===== src/rtl/square_pkg.sv =====
// rtl/square_pkg.sv - shared width default and incremental next-square helper
package square_pkg;

  localparam int SQ_W_DEFAULT = 4;

  // (x+1)^2 = x^2 + 2x + 1; callers cast the result down to their own 2W bits
  function automatic logic [63:0] sq_next(input logic [63:0] sq, input logic [63:0] x);
    return sq + (x << 1) + 64'd1;
  endfunction

endpackage


===== src/rtl/square_check.sv =====
// rtl/square_check.sv - combinational check that a supplied square matches x*x
module square_check
  import square_pkg::*;
#(
  parameter int W = SQ_W_DEFAULT
) (
  input  logic [W-1:0]   i_x,
  input  logic [2*W-1:0] i_x_square,
  output logic           o_mismatch
);

  logic [2*W-1:0] w_prod;

  assign w_prod     = (2*W)'(i_x) * (2*W)'(i_x);
  assign o_mismatch = (w_prod != i_x_square);

endmodule


===== src/rtl/square.sv =====
// rtl/square.sv - one-cycle incremental (x+1)^2 stage; SQUARE_CHECK_EN adds the x*x consistency flag
module square
  import square_pkg::*;
#(
  parameter int W = SQ_W_DEFAULT
) (
  input  logic           clk,
  input  logic           rst,
  input  logic           in_valid,
  input  logic [W-1:0]   x_,
  input  logic [2*W-1:0] x_square,
  output logic           out_valid,
  output logic [W-1:0]   x_inc,
  output logic [2*W-1:0] x_inc_square,
  output logic           sq_err
);

  logic           r_out_valid;
  logic [W-1:0]   r_x_inc;
  logic [2*W-1:0] r_x_inc_square;
  logic [2*W-1:0] w_next_sq;

  // Supplied square is trusted as-is; no multiply on the datapath
  assign w_next_sq = (2*W)'(sq_next(64'(x_square), 64'(x_)));

  always_ff @(posedge clk or negedge rst) begin
    if (!rst) begin
      r_out_valid    <= 1'b0;
      r_x_inc        <= '0;
      r_x_inc_square <= '0;
    end else begin
      r_out_valid <= in_valid;
      if (in_valid) begin
        r_x_inc        <= x_ + W'(1);
        r_x_inc_square <= w_next_sq;
      end
    end
  end

  assign out_valid    = r_out_valid;
  assign x_inc        = r_x_inc;
  assign x_inc_square = r_x_inc_square;

`ifdef SQUARE_CHECK_EN
  logic w_mismatch;
  logic r_sq_err;

  square_check #(.W(W)) u_check (
    .i_x        (x_),
    .i_x_square (x_square),
    .o_mismatch (w_mismatch)
  );

  always_ff @(posedge clk or negedge rst) begin
    if (!rst) begin
      r_sq_err <= 1'b0;
    end else if (in_valid) begin
      r_sq_err <= w_mismatch;
    end
  end

  assign sq_err = r_sq_err;
`else
  assign sq_err = 1'b0;
`endif

endmodule


===== config.mk =====
export PLATFORM = asap7
export DESIGN_NAME = square
export DESIGN_NICKNAME = d
export VERILOG_FILES = /design/src/rtl/square_pkg.sv /design/src/rtl/square_check.sv /design/src/rtl/square.sv
export SDC_FILE = /design/constraint.sdc
export NUM_CORES = 1
export LEC_CHECK = 0
export BUFFER_PORTS_ARGS = -buffer_cell BUFx4_ASAP7_75t_R
export CORE_MARGIN = 0.5
export CORE_UTILIZATION = 30
export CORNER = TC
export CTS_CLUSTER_DIAMETER = 20
export DETAILED_ROUTE_END_ITERATION = 8
export SYNTH_ARGS = -nofsm -noshare
export SYNTH_HDL_FRONTEND = slang
export SYNTH_SLANG_ARGS = --single-unit

===== constraint.sdc =====
# times in ps, capacitances in fF
create_clock -name clk -period 280 [get_ports clk]
set_input_delay 56 -clock clk [delete_from_list [all_inputs] [get_ports clk]]
set_output_delay 56 -clock clk [all_outputs]
set_load 2 [all_outputs]

==> Yosys cells after proc, flatten, opt, wreduce, memory -nomap -nowiden <==
Cells that the tools add are included.
{ "word_totals": {"ff_bits": 13, "output_inout_bits": 14, "wordCells": 6} }
{ "op_classes": {"add_sub_neg": 3} }
{ "ops": {"columns": ["operator", "count"], "rows": [
  ["8-bit by 1-bit adder with 8-bit output (second input constant)", 1],
  ["8-bit by 5-bit adder with 8-bit output", 1],
  ["4-bit by 1-bit adder with 4-bit output (second input constant)", 1]
]} }

==> Depth between registers and ports, before layout <==
Gate-level depths: netlist (run 1).
{ "depth": {"depth_word": 2, "depth_mapped": 6, "mapped_depth_nobuf": 6} }

==> Worst setup path before layout (run 1) <==
OpenSTA, ideal clock, no wires.
{ "synth_timing": {"path_type": "input-to-reg", "start": "input port x_square[0]", "end": "register r_x_inc_square[6] (netlist: x_inc_square[6])", "setup_ps": 8.0, "arrival_time_ps": 221.0, "required_ps": 272.0, "slack_ps": 50.9, "stages": 6, "cell_sequence": "FAx1 > INVx1 > MAJx3 > OA211x2 > OR4x1 > AND3x1"} }
{ "synth_between": {"elab_chain_len": 2} }
{ "synth_lines": {"columns": ["item", "line", "source"], "rows": [
  ["from (decl)", "square.sv:11", "input logic [2*W-1:0] x_square,"],
  ["8-bit by 5-bit adder with 8-bit output", "square_pkg.sv:8", "return sq + (x << 1) + 64'd1;"],
  ["8-bit by 1-bit adder with 8-bit output", "square_pkg.sv:8", null],
  ["to (signal assigned)", "square.sv:35", "r_x_inc_square <= w_next_sq;"],
  ["to (decl)", "square.sv:20", "logic [2*W-1:0] r_x_inc_square;"]
]} }
No other way between the ends.
A chain may end at the register's enable or synchronous reset.

==> Final worst setup path (run 1) <==
Same ends and word-level chain as after synthesis.

==> results.yml, run 1 <==
global_route:
  gr-usage-m4_pct: 1.62
  first_global_vias: 870
  track_usage_pct: 5.10
  grt_pass1_wl_um: 369
  m2_usage_pct: 11.6
  grt_max_degree: 19
  overflow: 0
  grt_busiest_layer: "M2"
  gr-usage-m3_pct: 9.17
timing:
  max_freq_mhz: 4510
  rsz0062_at_grt: "false"
  finClkSkew_ps: 0
  slew_viol_final: 0
  holdWs_ps: 12.3
  period_needed_ps: 222
  maxSlewHeadroom_pct: 84.2
  setup-tns-final_ps: 0
  setup_viol_count_final: 0
  finalHoldViolCount: 0
  period_share_pct: 79.2
  worstMarginPinSlew_ps: 50.6
floorplanning:
  num_rows: 23
  die_x_um: 7.50
  core-area_um2: 39.9
  die-height_um: 7.50
  initial_core_util_pct: 31.8
  die_area_um2: 56.2
  ioPinCount: 29
cells_and_area:
  diodes: 0
  syn2layout_area_growth_pct: 36.2
  final_cells: 178
  mostFrequentLayoutCells: "BUFx4 (27), INVx1 (15), DFFASRHQNx1 (13), TIEHIx1 (13), OA21x2 (11)"
  layout_commonest_cell: "BUFx4"
  layout-drive-gt1-share_pct: 46.2
  finalNetCount: 149
  utilization_pct: 43.3
logic_synthesis:
  synth_cell_type_count: 30
  yosys_register_bits: 13
  synth_cells: 92
  syn-cell-area_um2: 12.7
  post_synth.cell_area_avg_um2: 0.138
  ys_seq_area_share_pct: 38.9
  yosys_warnings: 1
worst_setup_path:
  critPathLaunch: "x_square[0]"
  reg2reg_from: "x_inc_square[6]"
  endpoint_kind: "flip-flop"
  required_ps: 316
  cp.arrival_ps: 258
  critPathKind: "in2reg"
  cp_max_fo: 4
  start_kind: "input pin"
pwr:
  max-vdd-ir-drop_mv: 1.86
  finalPower_w: 0.000154
  leakagePower_nw: 11.4
  power.density_nw_per_um2: 8920
detailed_routing:
  viasPerCell: 4.88
  wl_per_cell_um: 1.14
  vias: 869
  wirelength_um: 203
  drtAntennaViolNets: 0
  drt_iter0_markers: 28
  drc: 0
  drtPass1Iterations: 2
run:
  maxCapViolCount: 0
clocking:
  clockRootBuffer: "BUFx2"
  postCtsSetupRepairBufs: 0
  h-tree-depth: 1
  postCtsHoldBufs: 0
  cts_tree: "built"
  ctsResizeCount: 0
  clock_latency_ps: 40
  ctsLongestPathBuffers: 2
  clkTransAtPathRegs_ps: 23
  cts_buffers: 3
  cts.sinks: 13
placement:
  portBuffers: 27
  gp_congestion: 0.469
  hpwl_um: 171
  place_inst: 174
status:
  outcome: "finished clean"
worst_hold_path:
  worstHoldPathType: "in2async"
report_power, final:
part / internal (W) / total (W) / switching (W)
clock network: 0.0000145 / 0.0000313 / 0.0000168
registers: 0.0000557 / 0.0000596 / 0.00000390
logic: 0.0000365 / 0.0000631 / 0.0000266
logic make-up (layout without fill, tap and decap cells):
logic type / count (synthesis) / in the layout / share of synthesized area (%)
AOI/OAI and AO/OA: 24 / 24 / 20.6
other: 2 / 14 / 0.690
buffers and inverters: 20 / 48 / 9.09
xor gates and xnor gates: 10 / 10 / 12.8
adders and majority gates: 3 / 3 / 3.80
and+or+nand+nor: 20 / 20 / 14.2
DFF: 13 / 13 / 38.9
flip-flops by register name, summed over array words and instances, names as in the netlist:
register      count
out_valid         1
x_inc             4
x_inc_square      8
critical path, stage by stage:
cell,delay (ps)
BUFx4,26
FAx1,33
INVx1,17
MAJx3,35
OA211x2,34
OR4x1,39
AND3x1,17
final timing paths:
| check | endpoint | slack [ps] | depth (start not counted) |
|---|---|---|---|
| max in group asynchronous | x_inc_square[4] | 251 | 1 |
| worst max register to register | x_inc_square[6] | 146 | 3 |
| worst min-delay path | x_inc_square[1] | 12 | 1 |
| worst max-delay path | x_inc_square[6] | 58 | 7 |
| worst min register to register | x_inc_square[5] | 68 | 2 |
| min in group clk | out_valid | 34 | 1 |
cell usage after synthesis, drive strengths merged:
cell | number | area (um2)
XNOR2 | 7 | 1.12
NOR2 | 2 | 0.175
TIELO | 1 | 0.0437
DFFASRHQN | 13 | 4.93
XOR2 | 3 | 0.496
AND2 | 1 | 0.0875
FA | 1 | 0.204
OA21 | 11 | 1.12
OA22 | 1 | 0.146
AND3 | 3 | 0.262
MAJ | 2 | 0.277
OR3 | 2 | 0.175
OR2 | 1 | 0.0875
NAND2 | 9 | 0.787
BUF | 5 | 0.496
OA211 | 2 | 0.233
OR4 | 1 | 0.102
AOI21 | 1 | 0.117
AO22 | 2 | 0.262
AO221 | 1 | 0.146
OAI21 | 2 | 0.233
AND4 | 1 | 0.117
INV | 15 | 0.656
TIEHI | 1 | 0.0437
AO21 | 4 | 0.350
layer usage:
layer  routed length, um  share of wire [%]
M4                    13                6.4
M7                     0                  0
M6                     0                  0
M5                    12                5.9
M2                    88                 43
M3                    89                 44
layout make-up:
cell class	instances	area (um2)
Tap cell	46	1.34
Tie cell	14	0.612
Inverter	15	0.656
Sequential cell	13	4.93
Timing Repair Buffer	29	2.93
Multi-Input combinational cell	57	6.50
Fill cell	201	22.6
Clock buffer	4	0.292
per-stage QoR:
stage	setup WS, ps	cell area, um2
detailed placement	15.2	17.0
global route	54.5	17.3
finish	58.2	17.3
global placement	17.0	17.0
CTS	58.8	17.3
floorplan	50.9	13.2
(Power assumes the default switching activity.)
==> inputs of run 2 (changes only) <==
==> constraint.sdc (replaced) <==
# times in ps, capacitances in fF
create_clock -name clk -period 200 [get_ports clk]
set_input_delay 40 -clock clk [delete_from_list [all_inputs] [get_ports clk]]
set_output_delay 40 -clock clk [all_outputs]
set_load 2 [all_outputs]
==> run 2 against run 1 <==
Against the previous run:
- clock power rose by 40%
- largest power group unchanged
- critical path depth unchanged
- non-clock buffer count rose by 13
- critical endpoint unchanged
- largest cell class unchanged
- highest routed layer unchanged
==> results.yml, run 2 (same netlist as run 1, synthesis figures left out) <==
status:
  outcome: "finished clean"
placement:
  gp_congestion: 0.468
  portBuffers: 27
  placed_area_um2: 18.1
  hpwl_um: 183
cells_and_area:
  mostFrequentLayoutCells: "BUFx4 (24), INVx1 (15), DFFASRHQNx1 (13), TIEHIx1 (13), BUFx3 (13)"
  finalNetCount: 162
  diodes: 0
  utilization_pct: 46.3
  layout-drive-gt1-share_pct: 51.0
  largest_register_ffs: 8
  design_area_um2: 18.5
  syn2layout_area_growth_pct: 45.9
  layout_commonest_cell: "BUFx4"
clocking:
  ctsLongestPathBuffers: 2
  cts_buffers: 3
  postCtsSetupRepairBufs: 0
  clock_latency_ps: 41
  clockRootBuffer: "BUFx2"
  h-tree-depth: 1
  clkTransAtPathRegs_ps: 23
  cts.sinks: 13
  cts_tree: "built"
pwr:
  p_sw_w: 0.0000676
  leakagePower_nw: 12.9
  power.density_nw_per_um2: 12000
  power.internal_w: 0.000155
  switching_share_pct: 30.4
  seq_power_share_pct: 37.5
  comb_power_share_pct: 42.7
  finalPower_w: 0.000222
  clkPwrFrac_pct: 19.7
  max-vdd-ir-drop_mv: 2.38
floorplanning:
  initial_core_util_pct: 31.8
  die-height_um: 7.50
  core-area_um2: 39.9
  ioPinCount: 29
  num_rows: 23
  die_area_um2: 56.2
  die_x_um: 7.50
worst_setup_path:
  ff2ff_path_depth: 3
  rr_endpoint: "x_inc_square[6]"
  endpoint_kind: "flip-flop"
  cp.arrival_ps: 230
  reg2reg_setup_slack_ps: 65
  cp_max_fo: 3
  required_ps: 236
  start_kind: "input pin"
  critPathKind: "in2reg"
  reg2reg_from: "x_inc_square[6]"
detailed_routing:
  drc: 0
  drtPass1Iterations: 2
  wl_per_cell_um: 1.09
  wirelength_um: 208
  viasPerCell: 4.94
  vias: 944
  drtAntennaViolNets: 0
  drt_iter0_markers: 11
timing:
  max_freq_mhz: 5140
  finClkSkew_ps: 0
  worstMarginPinSlew_ps: 47.3
  rsz0062_at_grt: "false"
  finalHoldViolCount: 0
  period_share_pct: 97.2
  maxSlewHeadroom_pct: 85.2
  slew_viol_final: 0
  setup_viol_count_final: 0
  period_needed_ps: 194
  setup-tns-final_ps: 0
global_route:
  track_usage_pct: 5.00
  grt_max_degree: 15
  overflow: 0
  first_global_vias: 921
  grt_pass1_wl_um: 368
run:
  maxCapViolCount: 0
worst_hold_path:
  worstHoldPathType: "in2async"
[run 2: cell type report]
cell class / instances / area [um2]
tie cells: 14 / 0.612
flip-flops and latches: 13 / 4.93
fillers: 235 / 21.4
multi-input cells: 57 / 6.50
inverters: 15 / 0.656
clock buffers: 4 / 0.292
well taps: 46 / 1.34
repair buffers: 42 / 4.16
[run 2: worst max-delay path: stages]
cell and delay (ps):
BUFx4f 16, FAx1 29, INVx1 17, MAJx3 37
OA211x2 34, OR4x1 39, AND3x1 18
[run 2: metal layers]
metal,global-route usage (%),wire [um]
M3,10.0,105
M2,10.3,81
M5,2.72,11
M7,0,0
M6,0,0
M4,1.40,10
[run 2: power by group through the flow]
| stage | clock [W] | combinational (W) | sequential [W] |
|---|---|---|---|
| 2_1_floorplan | 0 | 0.0000582 | 0.0000847 |
| 3_3_place_gp | 0 | 0.0000945 | 0.0000853 |
| 3_5_place_dp | 0 | 0.0000952 | 0.0000855 |
| 4_1_cts | 0.0000447 | 0.0000957 | 0.0000836 |
| 5_1_grt | 0.0000469 | 0.0000994 | 0.0000840 |
| 6_report | 0.0000438 | 0.0000950 | 0.0000834 |
[run 2: stage by stage]
| step | setup slack [ps] | hold slack, ps | instances |
|---|---|---|---|
| after floorplan | -13.1 | 18.8 | 104 |
| after global placement | -40.5 | 44.9 | 186 |
| after detailed placement | -44.0 | 45.0 | 186 |
| after CTS | 0.652 | 11.4 | 191 |
| after global routing | 2.67 | 10.6 | 191 |
| final | 5.62 | 11.8 | 191 |
[run 2: worst max-delay path by stage]
stage / startpoint / end / depth (start not counted)
after floorplan: x_square[0] / x_inc_square[6] / 6
after global placement: x_square[0] / x_inc_square[6] / 7
after detailed placement: x_square[0] / x_inc_square[6] / 7
after CTS: x_square[0] / x_inc_square[6] / 7
after global routing: x_square[1] / x_inc_square[6] / 7
final: x_square[1] / x_inc_square[6] / 7
[run 2: timing repair]
| item | CTS | global route |
|---|---|---|
| endpoints found under the setup margin | 0 | 1 |
| hold buffers | 1 | 0 |
| hold endpoints to repair | 13 | 0 |
| gates resized for setup | 0 | 3 |
